### config.mk
export PLATFORM = ihp-sg13g2
export DESIGN_NAME = clk_monitor_flat
export DESIGN_NICKNAME = d
export VERILOG_FILES = /design/src/rtl/clk_monitor_if.sv /design/src/rtl/clk_monitor.sv /design/src/flat_wrapper.sv
export SDC_FILE = /design/constraint.sdc
export NUM_CORES = 1
export LEC_CHECK = 0
export BUFFER_PORTS_ARGS = -buffer_cell sg13g2_buf_2
export CAP_MARGIN = 10
export CORE_MARGIN = 25
export CORE_UTILIZATION = 53
export CTS_CLUSTER_DIAMETER = 100
export DETAILED_ROUTE_END_ITERATION = 12
export PLACE_DENSITY = 0.93
export SETUP_SLACK_MARGIN = 0.5
export SLEW_MARGIN = 20
export SYNTH_ARGS = -nofsm -noshare
export SYNTH_HDL_FRONTEND = slang
export SYNTH_SLANG_ARGS = --single-unit
### constraint.sdc
create_clock -name clk -period 3.4 [get_ports clk]
set_input_delay 0.51 -clock clk [delete_from_list [all_inputs] [get_ports clk]]
set_output_delay 0.51 -clock clk [all_outputs]
set_load 0.02 [all_outputs]
### src/rtl/clk_monitor_if.sv
// Control/result bundle for clk_monitor: enable, legal limits and measurements.
// The monitor takes the slave side; the controlling logic takes the master side.
`timescale 1ns/1ps

interface clk_monitor_if #(
    parameter int CNT_W = 16
);
    logic             enable;
    logic [CNT_W-1:0] exp_period_min;
    logic [CNT_W-1:0] exp_period_max;
    logic [CNT_W-1:0] exp_high_min;
    logic [CNT_W-1:0] exp_high_max;
    logic [CNT_W-1:0] period;
    logic [CNT_W-1:0] high_time;
    logic             meas_valid;
    logic             period_err;
    logic             duty_err;
    logic             stuck_err;

    modport master (
        output enable, exp_period_min, exp_period_max, exp_high_min, exp_high_max,
        input  period, high_time, meas_valid, period_err, duty_err, stuck_err
    );

    modport slave (
        input  enable, exp_period_min, exp_period_max, exp_high_min, exp_high_max,
        output period, high_time, meas_valid, period_err, duty_err, stuck_err
    );
endinterface

### src/rtl/clk_monitor.sv
// Measures period and high time of an asynchronous clock in clk cycles and flags
// period, duty and stuck violations. Duty checking is built only with CLK_MON_DUTY_CHECK_EN.
`timescale 1ns/1ps

module clk_monitor #(
    parameter int CNT_W       = 16,
    parameter int SYNC_STAGES = 2
) (
    input  logic         clk,
    input  logic         rst_n,
    input  logic         mon_in,
    clk_monitor_if.slave mon
);

    typedef enum logic [1:0] {
        S_IDLE,
        S_ARM,
        S_HIGH,
        S_LOW
    } state_t;

    localparam logic [CNT_W-1:0] CNT_MAX = '1;
    localparam logic [CNT_W-1:0] CNT_ONE = CNT_W'(1);

    logic [SYNC_STAGES-1:0] sync_q, sync_d;
    logic                   edge_q, edge_d;
    logic                   rise, fall;

    state_t                 state_q, state_d;
    logic [CNT_W-1:0]       cnt_q, cnt_d;
    logic [CNT_W-1:0]       cnt_inc;
    logic                   sat;
    logic [CNT_W-1:0]       period_q, period_d;
    logic                   meas_valid_q, meas_valid_d;
    logic                   period_err_q, period_err_d;
    logic                   stuck_err_q, stuck_err_d;
`ifdef CLK_MON_DUTY_CHECK_EN
    logic [CNT_W-1:0]       hold_q, hold_d;
    logic [CNT_W-1:0]       high_time_q, high_time_d;
    logic                   duty_err_q, duty_err_d;
`endif

    // Synchronizer chain: stage 0 samples mon_in, each later stage follows its predecessor.
    generate
        for (genvar gi = 0; gi < SYNC_STAGES; gi++) begin : g_sync
            if (gi == 0) begin : g_first
                assign sync_d[gi] = mon_in;
            end else begin : g_rest
                assign sync_d[gi] = sync_q[gi-1];
            end
        end
    endgenerate

    assign edge_d = sync_q[SYNC_STAGES-1];
    assign rise   =  sync_q[SYNC_STAGES-1] & ~edge_q;
    assign fall   = ~sync_q[SYNC_STAGES-1] &  edge_q;

    assign cnt_inc = cnt_q + CNT_ONE;
    assign sat     = (cnt_inc == CNT_MAX);

    always_comb begin
        state_d      = state_q;
        cnt_d        = cnt_q;
        period_d     = period_q;
        meas_valid_d = 1'b0;
        period_err_d = period_err_q;
        stuck_err_d  = stuck_err_q;
`ifdef CLK_MON_DUTY_CHECK_EN
        hold_d       = hold_q;
        high_time_d  = high_time_q;
        duty_err_d   = duty_err_q;
`endif
        if (!mon.enable) begin
            state_d     = S_IDLE;
            cnt_d       = '0;
            stuck_err_d = 1'b0;
        end else begin
            unique case (state_q)
                S_IDLE: begin
                    state_d     = S_ARM;
                    cnt_d       = '0;
                    stuck_err_d = 1'b0;
                end
                S_ARM: begin
                    if (rise) begin
                        state_d = S_HIGH;
                        cnt_d   = CNT_ONE;
                    end else if (sat) begin
                        stuck_err_d = 1'b1;
                        cnt_d       = '0;
                    end else begin
                        cnt_d = cnt_inc;
                    end
                end
                S_HIGH: begin
                    if (sat) begin
                        stuck_err_d = 1'b1;
                        state_d     = S_ARM;
                        cnt_d       = '0;
                    end else if (fall) begin
`ifdef CLK_MON_DUTY_CHECK_EN
                        hold_d  = cnt_q;
`endif
                        state_d = S_LOW;
                        cnt_d   = cnt_inc;
                    end else begin
                        cnt_d = cnt_inc;
                    end
                end
                S_LOW: begin
                    // A rise coinciding with saturation still completes the measurement.
                    if (rise) begin
                        period_d     = cnt_q;
                        meas_valid_d = 1'b1;
                        period_err_d = (cnt_q < mon.exp_period_min) || (cnt_q > mon.exp_period_max);
`ifdef CLK_MON_DUTY_CHECK_EN
                        high_time_d  = hold_q;
                        duty_err_d   = (hold_q < mon.exp_high_min) || (hold_q > mon.exp_high_max);
`endif
                        state_d      = S_HIGH;
                        cnt_d        = CNT_ONE;
                    end else if (sat) begin
                        stuck_err_d = 1'b1;
                        state_d     = S_ARM;
                        cnt_d       = '0;
                    end else begin
                        cnt_d = cnt_inc;
                    end
                end
                default: begin
                    state_d = S_IDLE;
                    cnt_d   = '0;
                end
            endcase
        end
    end

    always_ff @(posedge clk or negedge rst_n) begin
        if (!rst_n) begin
            sync_q       <= '0;
            edge_q       <= 1'b0;
            state_q      <= S_IDLE;
            cnt_q        <= '0;
            period_q     <= '0;
            meas_valid_q <= 1'b0;
            period_err_q <= 1'b0;
            stuck_err_q  <= 1'b0;
`ifdef CLK_MON_DUTY_CHECK_EN
            hold_q       <= '0;
            high_time_q  <= '0;
            duty_err_q   <= 1'b0;
`endif
        end else begin
            sync_q       <= sync_d;
            edge_q       <= edge_d;
            state_q      <= state_d;
            cnt_q        <= cnt_d;
            period_q     <= period_d;
            meas_valid_q <= meas_valid_d;
            period_err_q <= period_err_d;
            stuck_err_q  <= stuck_err_d;
`ifdef CLK_MON_DUTY_CHECK_EN
            hold_q       <= hold_d;
            high_time_q  <= high_time_d;
            duty_err_q   <= duty_err_d;
`endif
        end
    end

    assign mon.period     = period_q;
    assign mon.meas_valid = meas_valid_q;
    assign mon.period_err = period_err_q;
    assign mon.stuck_err  = stuck_err_q;
`ifdef CLK_MON_DUTY_CHECK_EN
    assign mon.high_time  = high_time_q;
    assign mon.duty_err   = duty_err_q;
`else
    logic unused_high_limits;
    assign unused_high_limits = ^{mon.exp_high_min, mon.exp_high_max};
    assign mon.high_time  = '0;
    assign mon.duty_err   = 1'b0;
`endif

endmodule

### src/flat_wrapper.sv
// flat-port wrapper written by rule: the top's interface ports become plain ports
module clk_monitor_flat 
#(
    parameter int CNT_W       = 16,
    parameter int SYNC_STAGES = 2
)
  (clk, rst_n, mon_in, mon_enable, mon_exp_period_min, mon_exp_period_max, mon_exp_high_min, mon_exp_high_max, mon_period, mon_high_time, mon_meas_valid, mon_period_err, mon_duty_err, mon_stuck_err);
  clk_monitor_if #(.CNT_W(CNT_W)) mon_i ();
  input  logic clk;
  input  logic rst_n;
  input  logic mon_in;
  input wire logic [$bits(mon_i.enable)-1:0] mon_enable;
  input wire logic [$bits(mon_i.exp_period_min)-1:0] mon_exp_period_min;
  input wire logic [$bits(mon_i.exp_period_max)-1:0] mon_exp_period_max;
  input wire logic [$bits(mon_i.exp_high_min)-1:0] mon_exp_high_min;
  input wire logic [$bits(mon_i.exp_high_max)-1:0] mon_exp_high_max;
  output wire logic [$bits(mon_i.period)-1:0] mon_period;
  output wire logic [$bits(mon_i.high_time)-1:0] mon_high_time;
  output wire logic [$bits(mon_i.meas_valid)-1:0] mon_meas_valid;
  output wire logic [$bits(mon_i.period_err)-1:0] mon_period_err;
  output wire logic [$bits(mon_i.duty_err)-1:0] mon_duty_err;
  output wire logic [$bits(mon_i.stuck_err)-1:0] mon_stuck_err;
  assign mon_i.enable = mon_enable;
  assign mon_i.exp_period_min = mon_exp_period_min;
  assign mon_i.exp_period_max = mon_exp_period_max;
  assign mon_i.exp_high_min = mon_exp_high_min;
  assign mon_i.exp_high_max = mon_exp_high_max;
  assign mon_period = mon_i.period;
  assign mon_high_time = mon_i.high_time;
  assign mon_meas_valid = mon_i.meas_valid;
  assign mon_period_err = mon_i.period_err;
  assign mon_duty_err = mon_i.duty_err;
  assign mon_stuck_err = mon_i.stuck_err;
  clk_monitor #(.CNT_W(CNT_W), .SYNC_STAGES(SYNC_STAGES)) u_core (.clk(clk), .rst_n(rst_n), .mon_in(mon_in), .mon(mon_i));
endmodule
==> impl_metrics.yaml, run 1 <==
status:
  status: "complete, no violations"
hold_path:
  whs_endpoint: "u_core.sync_q[1]$_DFF_PN0_"
  holdPathStages: 0
  hold_path.class: "flip-flop to flip-flop"
  worstHoldStart: "u_core.sync_q[0]$_DFF_PN0_"
sta:
  whs_ns: 0.1990
  hold_viol: 0
  max_freq_mhz: 651.9
  period_needed_ns: 1.534
  fin_setup_tns_ns: 0
  slew_viol_final: 0
  skew_ns: 0.007961
  layout_setup_ws_ns: 1.866
  drv_fanout: 0
  rsz0062_at_grt: "false"
  setup_violations: 0
  maxSlewHeadroom_pct: 88.78
  worst_pin_slew_ns: 0.2813
  min_period_over_period_pct: 45.12
layout:
  final_nets: 417
  post_route_cells_drive_above_1_share_pct: 19.88
  finalNonFillerCells: 347
  num_antenna_cells: 0
  syn_to_final_growth_pct: 11.55
  layout_commonest_cell: "buf_2"
  layout_common_cells: "buf_2 (54), dfrbpq_1 (40), nor2_1 (31)"
  fin_area_um2: 4961
placed_design:
  dp_slack_ns: 1.787
  dpl-instance-area_um2: 4830
  portBuffers: 54
  hpwl_mm: 7.516
  dp.cells: 338
  place_congestion: 0.5127
setup_path:
  cp-end-kind: "flip-flop"
  crit_family: "simple AND/OR/NAND/NOR gates"
  r2r_setup_slack_ns: 1.87
  regToRegEndpoint: "u_core.cnt_q[12]$_DFF_PN0_"
  crit_arrival_ns: 1.63
  crit_type: "flip-flop to flip-flop"
  worstPathRequired_ns: 3.50
  path_cells: "nand4_1 -> nor3_2 -> nand2_2 -> nor3_2 -> nand4_1 -> xnor2_1 -> nor2_2"
  cpPeakStageDelay_ns: 0.29
  critPathLaunchType: "flip-flop"
  cp_slowest_cell: "nand4_1"
  r2r-start: "u_core.cnt_q[3]$_DFF_PN0_"
  path_buf_inv: 0
  path_max_fanout: 8
  rr_worst_depth: 7
die:
  taps: 0
  chipHeight_um: 141.6
  start_util_pct: 56.38
  core_um2: 7887
  die-area_um2: 20050
  die_w_um: 141.6
  rows: 23
  ioPinCount: 104
power_and_ir_drop:
  ir_drop_mv: 1.292
  leakage_nw: 204.1
  powerDensity_nw_per_um2: 185.8
run:
  cap_violations: 0
routing:
  dr.pass1.iters: 5
  drt_wl_total_mm: 9.005
  ant_nets: 0
  drc: 0
  routed_via_density: 5.824
  wl_per_cell_um: 25.95
  drtIter0Drc: 182
  num_vias: 2021
grt:
  overflow: 0
  grt_pass1_vias: 2030
  grt_pass1_wl_mm: 13.72
  grt_max_degree: 9
  grt_usage_pct: 6.374
  antenna_found_initial: 0
clock_tree:
  hold_buffers: 0
  h-tree-depth: 3
  cts_tree: "done"
  cts_buffers: 9
  cts_root_buf: "buf_4"
  cts_num_sinks: 40
  clkTransAtPathRegs_ns: 0.04
  clock_tree.buffer_depth: 2
  clock_latency_ns: 0.23
  cts_setup_buffers: 0
  cts.repair.resized: 0
synthesis:
  syn_avg_cell_area_um2: 15.71
  ys_types: 34
  ys_seq_area_share_pct: 44.06
  ys_ff_latch: 40
  ys.flop_type: "dfrbpq_1"
  syn_area_um2: 4447
  synth_cells: 283
  synth-warning-count: 1
## how the worst max path moves through the flow
stage | start | end | slack, ns | depth (start not counted)
after floorplan | mon_exp_period_max[14] | u_core.mon.period_err$_DFFE_PN0P_ | 2.01 | 6
after CTS | u_core.cnt_q[3]$_DFF_PN0_ | u_core.cnt_q[12]$_DFF_PN0_ | 1.86 | 7
after global placement | mon_exp_period_max[14] | u_core.mon.period_err$_DFFE_PN0P_ | 1.82 | 7
after detailed placement | mon_exp_period_max[14] | u_core.mon.period_err$_DFFE_PN0P_ | 1.79 | 7
final | u_core.cnt_q[3]$_DFF_PN0_ | u_core.cnt_q[12]$_DFF_PN0_ | 1.87 | 7
after global routing | u_core.cnt_q[3]$_DFF_PN0_ | u_core.cnt_q[12]$_DFF_PN0_ | 1.75 | 7
## where the power goes
group | internal [mW] | switching [mW] | total, mW
logic | 0.0304 | 0.0446 | 0.0750
registers | 0.646 | 0.00405 | 0.650
clock network | 0.0969 | 0.100 | 0.197
total | 0.773 | 0.149 | 0.922
## layer usage
layer / share of wire (%) / vias to the layer above / wire [um] / track usage [%]
Metal3: 43 / 74 / 3847 / 9.422
Metal2: 53 / 879 / 4804 / 16.85
Metal4: 3.9 / 0 / 353 / 0.1167
Metal5: 0 / - / 0 / 0
Metal1: - / 1068 / - / -
## cells by family after synthesis
logic type / after synthesis / synth area share, %
and+or+nand+nor: 115 / 23.62
other: 1 / 0.1632
buffers and inverters: 52 / 10.16
AOI/OAI and AO/OA: 37 / 8.239
xor gates and xnor gates: 22 / 7.181
muxes: 16 / 6.569
DFF: 40 / 44.06
## Yosys cell counts, types with 2 or more instances
master	n	area (um^2)
dfrbpq_1	40	1960
nor2_1	31	225.0
buf_1	22	159.7
inv_1	22	119.8
nand2b_1	18	163.3
nor2b_1	17	154.2
o21ai_1	16	145.2
mux2_1	15	272.2
a21oi_1	13	117.9
xnor2_1	13	188.7
nand2_1	12	87.09
nand4_1	9	97.98
xor2_1	9	130.6
nand3_1	7	63.50
nor4_1	5	54.43
a221oi_1	4	58.06
and4_1	4	58.06
buf_8	4	94.35
a22oi_1	3	32.55
and2_1	2	18.14
buf_2	2	18.14
nand3b_1	2	25.40
nor3_2	2	32.66
## per-stage QoR
| stage | utilization, % | power (mW) |
|---|---|---|
| after floorplan | - | 0.7058 |
| after global placement | 61.24 | 0.7279 |
| after detailed placement | 61.24 | 0.7310 |
| after CTS | 62.89 | 0.9256 |
| after global routing | 62.89 | 0.9553 |
| final | 62.89 | 0.9218 |
## registers in the layout, indices dropped and copies added, names as in the netlist
signal	count
u_core.mon.period_err	1
u_core.cnt_q	16
u_core.mon.meas_valid	1
u_core.sync_q	2
u_core.mon.period	16
u_core.edge_q	1
u_core.state_q	2
u_core.mon.stuck_err	1
## area by class of cell
type	count	area, um^2
Timing Repair Buffer	69	598.8
Inverter	22	119.8
Fill cell	420	2927
Multi-Input combinational cell	190	2029
Tie cell	17	123.4
Clock buffer	9	130.6
Sequential cell	40	1960
Power figures use the tool's default switching activity.
==> run 2, diff against run 1 <==
- ABC_AREA: default -> 1
- CORE_UTILIZATION: 53 -> 51
- PLACE_DENSITY: 0.93 -> 0.9
- clock period: 3.4 -> 1.6 ns (I/O delays scaled with it)
==> impl_metrics.yaml, run 2 <==
synthesis:
  yosysTopAreaCell: "dfrbpq_1"
  synth-warning-count: 1
  ys.flop_type: "dfrbpq_1"
  synthTopCellsByArea: "dfrbpq_1 (43%), nor2_1 (10%), nand2_1 (9.0%)"
  synth_top_cell_area_share_pct: 42.54
  yosysMostFrequentCell: "nor2_1"
  syn_avg_cell_area_um2: 12.62
  synth_commonest_cells: "nor2_1 (64), inv_1 (57), nand2_1 (57)"
  ys_types: 26
  syn_area_um2: 4607
  synth_cells: 365
  ys_seq_area_share_pct: 42.54
  ys_ff_latch: 40
die:
  taps: 0
  die_w_um: 145.0
  die-area_um2: 21040
  ioPinCount: 104
  chipHeight_um: 145.0
  core_um2: 8578
  rows: 24
  start_util_pct: 53.70
grt:
  antenna_found_initial: 0
  grt_pass1_wl_mm: 16.29
  grt_max_degree: 9
  overflow: 0
  grt_usage_pct: 6.673
  grt_pass1_vias: 2618
power_and_ir_drop:
  ir_drop_mv: 5.270
  clockPowerShare_pct: 16.7
  powerDensity_nw_per_um2: 505.5
  p_sw_uw: 717.5
  pwr-share-seq_pct: 60.2
  p_sw_share_pct: 24.73
  leakage_nw: 208.7
  p_int_mw: 2.183
  power.share.combinational_pct: 23.2
sta:
  drv_fanout: 0
  slew_viol_final: 0
  rsz0062_at_grt: "true"
  min_period_over_period_pct: 91.96
  period_needed_ns: 1.471
  hold_viol: 0
  setup_violations: 0
  layout_setup_ws_ns: 0.1286
  skew_ns: 0.007866
  max_freq_mhz: 679.6
  fin_setup_tns_ns: 0
  worst_pin_slew_ns: 0.2320
  maxSlewHeadroom_pct: 90.75
layout:
  post_route_cells_drive_above_1_share_pct: 26.43
  syn_to_final_growth_pct: 24.58
  fillers: 443
  num_antenna_cells: 0
  multi_input_area_um2: 2190
  layout_commonest_cell: "buf_2"
  layout_common_cells: "buf_2 (66), nor2_1 (58), nand2_1 (50)"
  final_nets: 536
  regArea_um2: 1980
clock_tree:
  cts_num_sinks: 40
  clkTransAtPathRegs_ns: 0.04
  h-tree-depth: 3
  hold_buffers: 0
  cts_root_buf: "buf_4"
  cts_buffers: 9
  clock_tree.buffer_depth: 2
  clock_latency_ns: 0.22
  cts_tree: "done"
routing:
  drt_wl_total_mm: 10.71
  wl_per_cell_um: 22.63
  num_vias: 2694
  dr.pass1.iters: 4
  drc: 0
  drtIter0Drc: 202
  ant_nets: 0
  routed_via_density: 5.696
setup_path:
  critPathLaunchType: "flip-flop"
  worstPathRequired_ns: 1.71
  cp-end-kind: "flip-flop"
  path_max_fanout: 5
  crit_arrival_ns: 1.58
  crit_type: "flip-flop to flip-flop"
hold_path:
  hold_path.class: "primary input to flip-flop"
placed_design:
  dp_slack_ns: 0.05394
  hpwl_mm: 8.557
  place_congestion: 0.5042
  portBuffers: 54
run:
  cap_violations: 0
status:
  status: "complete, no violations"
## run 2: changes by cell type after synthesis, moves of 8 or more
cell      previous run  this run
a22oi_1              3        12
o21ai_1             16         8
nand3_1              7        18
nand2b_1            18         6
nor2_1              31        64
mux2_1              15         1
nor3_1               1        14
a21oi_1             13        32
nor2b_1             17         7
nand2_1             12        57
xor2_1               9         0
inv_1               22        57
## run 2: area by class of cell
type / instances / share of cell area (%)
multi-input cells: 242 / 38.16
flip-flops and latches: 40 / 34.49
inverters: 57 / 5.912
clock buffers: 16 / 3.162
tie cells: 17 / 2.150
repair buffers: 101 / 16.12
## run 2: repair_timing
item                       in CTS  in global routing
hold endpoints to repair        0                  0
gates cloned                    0                  0
setup buffers                   9                  4
setup endpoints to repair      37                 36
resized for setup              30                 29
pin swaps                       8                 10
## run 2: cells by family (layout without fill, tap and decap cells)
logic type                count (synthesis)  in the layout  share of synthesized area [%]
AOI/OAI and AO/OA                        53             53                          11.02
buffers and inverters                    82            174                          11.90
muxes                                     1              1                         0.3939
xor gates and xnor gates                  8              8                          2.521
other                                     1             17                         0.1576
and+or+nand+nor                         180            180                          31.47
DFF                                      40             40                          42.54
## run 2: worst paths after layout
kind | to | start | cells after the start | slack, ns
setup / recovery | u_core.cnt_q[7]$_DFF_PN0_ | u_core.cnt_q[4]$_DFF_PN0_ | 11 | 0.13
hold / removal | u_core.sync_q[0]$_DFF_PN0_ | mon_in | 1 | 0.10
setup reg to reg | u_core.cnt_q[7]$_DFF_PN0_ | u_core.cnt_q[4]$_DFF_PN0_ | 11 | 0.13
hold reg to reg | u_core.sync_q[1]$_DFF_PN0_ | u_core.sync_q[0]$_DFF_PN0_ | 0 | 0.20
max in group asynchronous | u_core.cnt_q[0]$_DFF_PN0_ | rst_n | 3 | 0.90
min in group asynchronous | u_core.cnt_q[13]$_DFF_PN0_ | rst_n | 1 | 0.22
## run 2: worst max-delay path: stages, from the launching register on
cell	delay (ns)
dfrbpq_2	0.20
nand2_2	0.06
nor3_2	0.12
nand3_1	0.13
buf_1	0.10
nand2_1	0.05
nand2_1	0.10
nor4_1	0.15
nand4_1	0.18
nand3_1	0.10
buf_2	0.13
nor2_1	0.04
## run 2: power by group through the flow
stage	Clock, mW	Sequential (mW)	Combinational [mW]
after floorplan	0	1.87	0.258
after global placement	0	1.75	0.613
after detailed placement	0	1.76	0.641
after CTS	0.491	1.75	0.664
after global routing	0.535	1.76	0.742
final	0.483	1.75	0.672
## run 2: stage by stage
stage	hold slack, ns	instance area, um^2	cells	util [%]	total power, mW
floorplan	0.1836	4727	381	-	2.125
global placement	0.1883	5247	444	61.17	2.363
detailed placement	0.1884	5247	444	61.17	2.402
CTS	0.09190	5597	469	65.25	2.900
global route	0.07640	5739	473	66.90	3.037
finish	0.1036	5739	473	66.90	2.901
## run 2: routing by layer
layer   vias up  share of wire [%]  global-route usage (%)  wire length, um
Metal1     1374                  -                       -                -
Metal2     1190                 53                   17.76             5680
Metal4        4                6.5                  0.1712              693
Metal5        -               0.56                       0               60
Metal3      126                 40                   9.726             4271
==> run 3, diff against run 2 <==
- CTS_BUF_LIST: default -> sg13g2_buf_16
- GPL_TIMING_DRIVEN: default -> 0
==> impl_metrics.yaml, run 3 (synthesis results as in run 2) <==
setup_path:
  cpPeakStageDelay_ns: 0.19
  cp_slowest_cell: "dfrbpq_2"
  path_buf_inv: 19
  crit_type: "flip-flop to flip-flop"
  crit_path_frequent_cell: "buf_1"
  crit_family: "buffers and inverters"
  startpoint: "u_core.cnt_q[4]$_DFF_PN0_"
  path_cells: "buf_8 -> nand2_2 -> nor3_2 -> buf_1 -> buf_1 -> buf_1 -> buf_1 -> buf_1 -> buf_1 -> buf_1 -> buf_1 -> buf_1 -> buf_1 -> buf_1 -> buf_1 -> buf_1 -> buf_1 -> buf_1 -> buf_1 -> buf_1 -> buf_2 -> nor2_2 -> nor2b_1"
  rr_worst_depth: 23
  crit_arrival_ns: 2.06
  critPathLaunchType: "flip-flop"
  cp.depth: 23
  r2r-start: "u_core.cnt_q[4]$_DFF_PN0_"
  path_max_fanout: 3
  cp-end-kind: "flip-flop"
  worstPathRequired_ns: 1.65
sta:
  period_needed_ns: 2.011
  rsz0062_at_grt: "true"
  max_freq_mhz: 497.3
  setup_violations: 19
  slew_viol_final: 0
  maxSlewHeadroom_pct: 88.91
  hold_viol: 0
  worst_pin_slew_ns: 0.2780
  skew_ns: 0.005121
  whs_ns: 0.1685
  layout_setup_ws_ns: -0.4110
  min_period_over_period_pct: 125.7
  drv_fanout: 0
clock_tree:
  cts_root_buf: "buf_16"
  hold_buffers: 0
  cts_buffers: 9
  cts_num_sinks: 40
  clock_tree.buffer_depth: 2
  cts_tree: "done"
  h-tree-depth: 3
  clkTransAtPathRegs_ns: 0.03
  clock_latency_ns: 0.16
hold_path:
  holdPathStages: 1
  worstHoldStart: "mon_in"
  hold_path.class: "primary input to flip-flop"
power_and_ir_drop:
  clockPowerShare_pct: 30.9
  p_sw_mw: 1.009
  powerDensity_nw_per_um2: 569.9
  pwr-share-seq_pct: 45.7
  p_total_mw: 3.908
  p_sw_share_pct: 25.81
  power.share.combinational_pct: 23.5
  leakage_nw: 176.1
  ir_drop_mv: 10.25
  p_int_mw: 2.899
placed_design:
  portBuffers: 54
  place_congestion: 0.5063
  hpwl_mm: 8.562
  dp.cells: 447
routing:
  drtIter0Drc: 437
  drt_wl_total_mm: 17.10
  drc: 0
  ant_nets: 0
  num_vias: 3534
  wl_per_cell_um: 31.66
  routed_via_density: 6.544
  dr.pass1.iters: 5
die:
  ioPinCount: 104
  rows: 24
  die_w_um: 145.0
  taps: 0
  core_um2: 8578
  die-area_um2: 21040
  start_util_pct: 53.70
  chipHeight_um: 145.0
layout:
  finalNonFillerCells: 540
  syn_to_final_growth_pct: 48.84
  layout_common_cells: "buf_1 (91), buf_2 (64), inv_1 (56)"
  num_antenna_cells: 0
  final_nets: 603
  layout_commonest_cell: "buf_1"
  post_route_cells_drive_above_1_share_pct: 33.33
run:
  cap_violations: 0
status:
  violations: "negative setup slack"
  status: "finished with violations"
grt:
  grt_max_degree: 9
  grt_pass1_wl_mm: 20.73
  antenna_found_initial: 0
  grt_usage_pct: 8.721
  overflow: 0
  grt_pass1_vias: 3009
## run 3: cell count changes in the layout (fill, tap and decap cells not counted), moves of 9 or more
cell and delta:
inv_1 +9, buf_1 +54, nor2_2 +31, buf_16 +10, buf_4 -9, nor2_1 -31
## run 3: per-layer routing
| layer | part of all wire [%] | up-vias | routed length [um] | global-route usage, % |
|---|---|---|---|---|
| Metal2 | 45 | 1570 | 7735 | 23.13 |
| Metal1 | - | 1510 | - | - |
| Metal4 | 18 | 19 | 3078 | 1.177 |
| Metal5 | 0.60 | - | 102 | 0 |
| Metal3 | 36 | 435 | 6181 | 12.04 |
## run 3: layout make-up
class                      count  area (um^2)
fill                         285         1722
timing repair buffer         143         1301
tie                           17        123.4
clock inverter                 7        38.10
buffer                        25        259.5
multi-input combinational    242         2415
clock buffer                   9        408.2
inverter                      57        335.7
sequential                    40         1976
## run 3: worst reg2reg max path, stage by stage (launching register included)
cell and delay, ns:
dfrbpq_2 0.19, buf_8 0.07, nand2_2 0.06, nor3_2 0.16
buf_1 0.11, buf_1 0.07, buf_1 0.07, buf_1 0.08
buf_1 0.07, buf_1 0.06, buf_1 0.06, buf_1 0.07
buf_1 0.07, buf_1 0.07, buf_1 0.07, buf_1 0.07
buf_1 0.08, buf_1 0.07, buf_1 0.07, buf_1 0.07
buf_1 0.06, buf_2 0.07, nor2_2 0.03, nor2b_1 0.07
## run 3: power by group through the flow
stage,logic [mW],clock network (mW),registers [mW]
final,0.917,1.21,1.78
after global placement,0.625,0,1.76
after detailed placement,0.655,0,1.77
after CTS,0.733,1.18,1.76
after floorplan,0.258,0,1.87
after global routing,0.976,1.25,1.80
## run 3: path summary, 6_finish.rpt
| kind | endpoint | slack [ns] |
|---|---|---|
| worst max-delay path | u_core.cnt_q[5]$_DFF_PN0_ | -0.41 |
| worst min-delay path | u_core.sync_q[0]$_DFF_PN0_ | 0.17 |
| worst max register to register | u_core.cnt_q[5]$_DFF_PN0_ | -0.41 |
| worst min register to register | u_core.sync_q[1]$_DFF_PN0_ | 0.19 |
| max in group asynchronous | u_core.mon.period[7]$_DFFE_PN0P_ | 0.69 |
| min in group asynchronous | u_core.mon.period[6]$_DFFE_PN0P_ | 0.60 |
## run 3: repair_timing
item / 4_1_cts / 5_1_grt
endpoints found under the setup margin: 37 / 37
cloned: 0 / 0
endpoints found under the hold margin: 0 / 0
resized for setup: 63 / 62
setup buffers: 51 / 26
pin swaps: 16 / 22
## run 3: metrics by stage
step                TNS (ns)  utilization, %  cell area [um^2]  worst slack (ns)
floorplan                  0               -              4727           0.09376
finish                -5.321           79.93              6857           -0.4110
global route          -7.327           79.93              6857           -0.5412
global placement      -1.612           60.81              5216           -0.1408
detailed placement    -3.884           61.82              5303           -0.3806
CTS                  -0.8331           74.41              6383           -0.1159
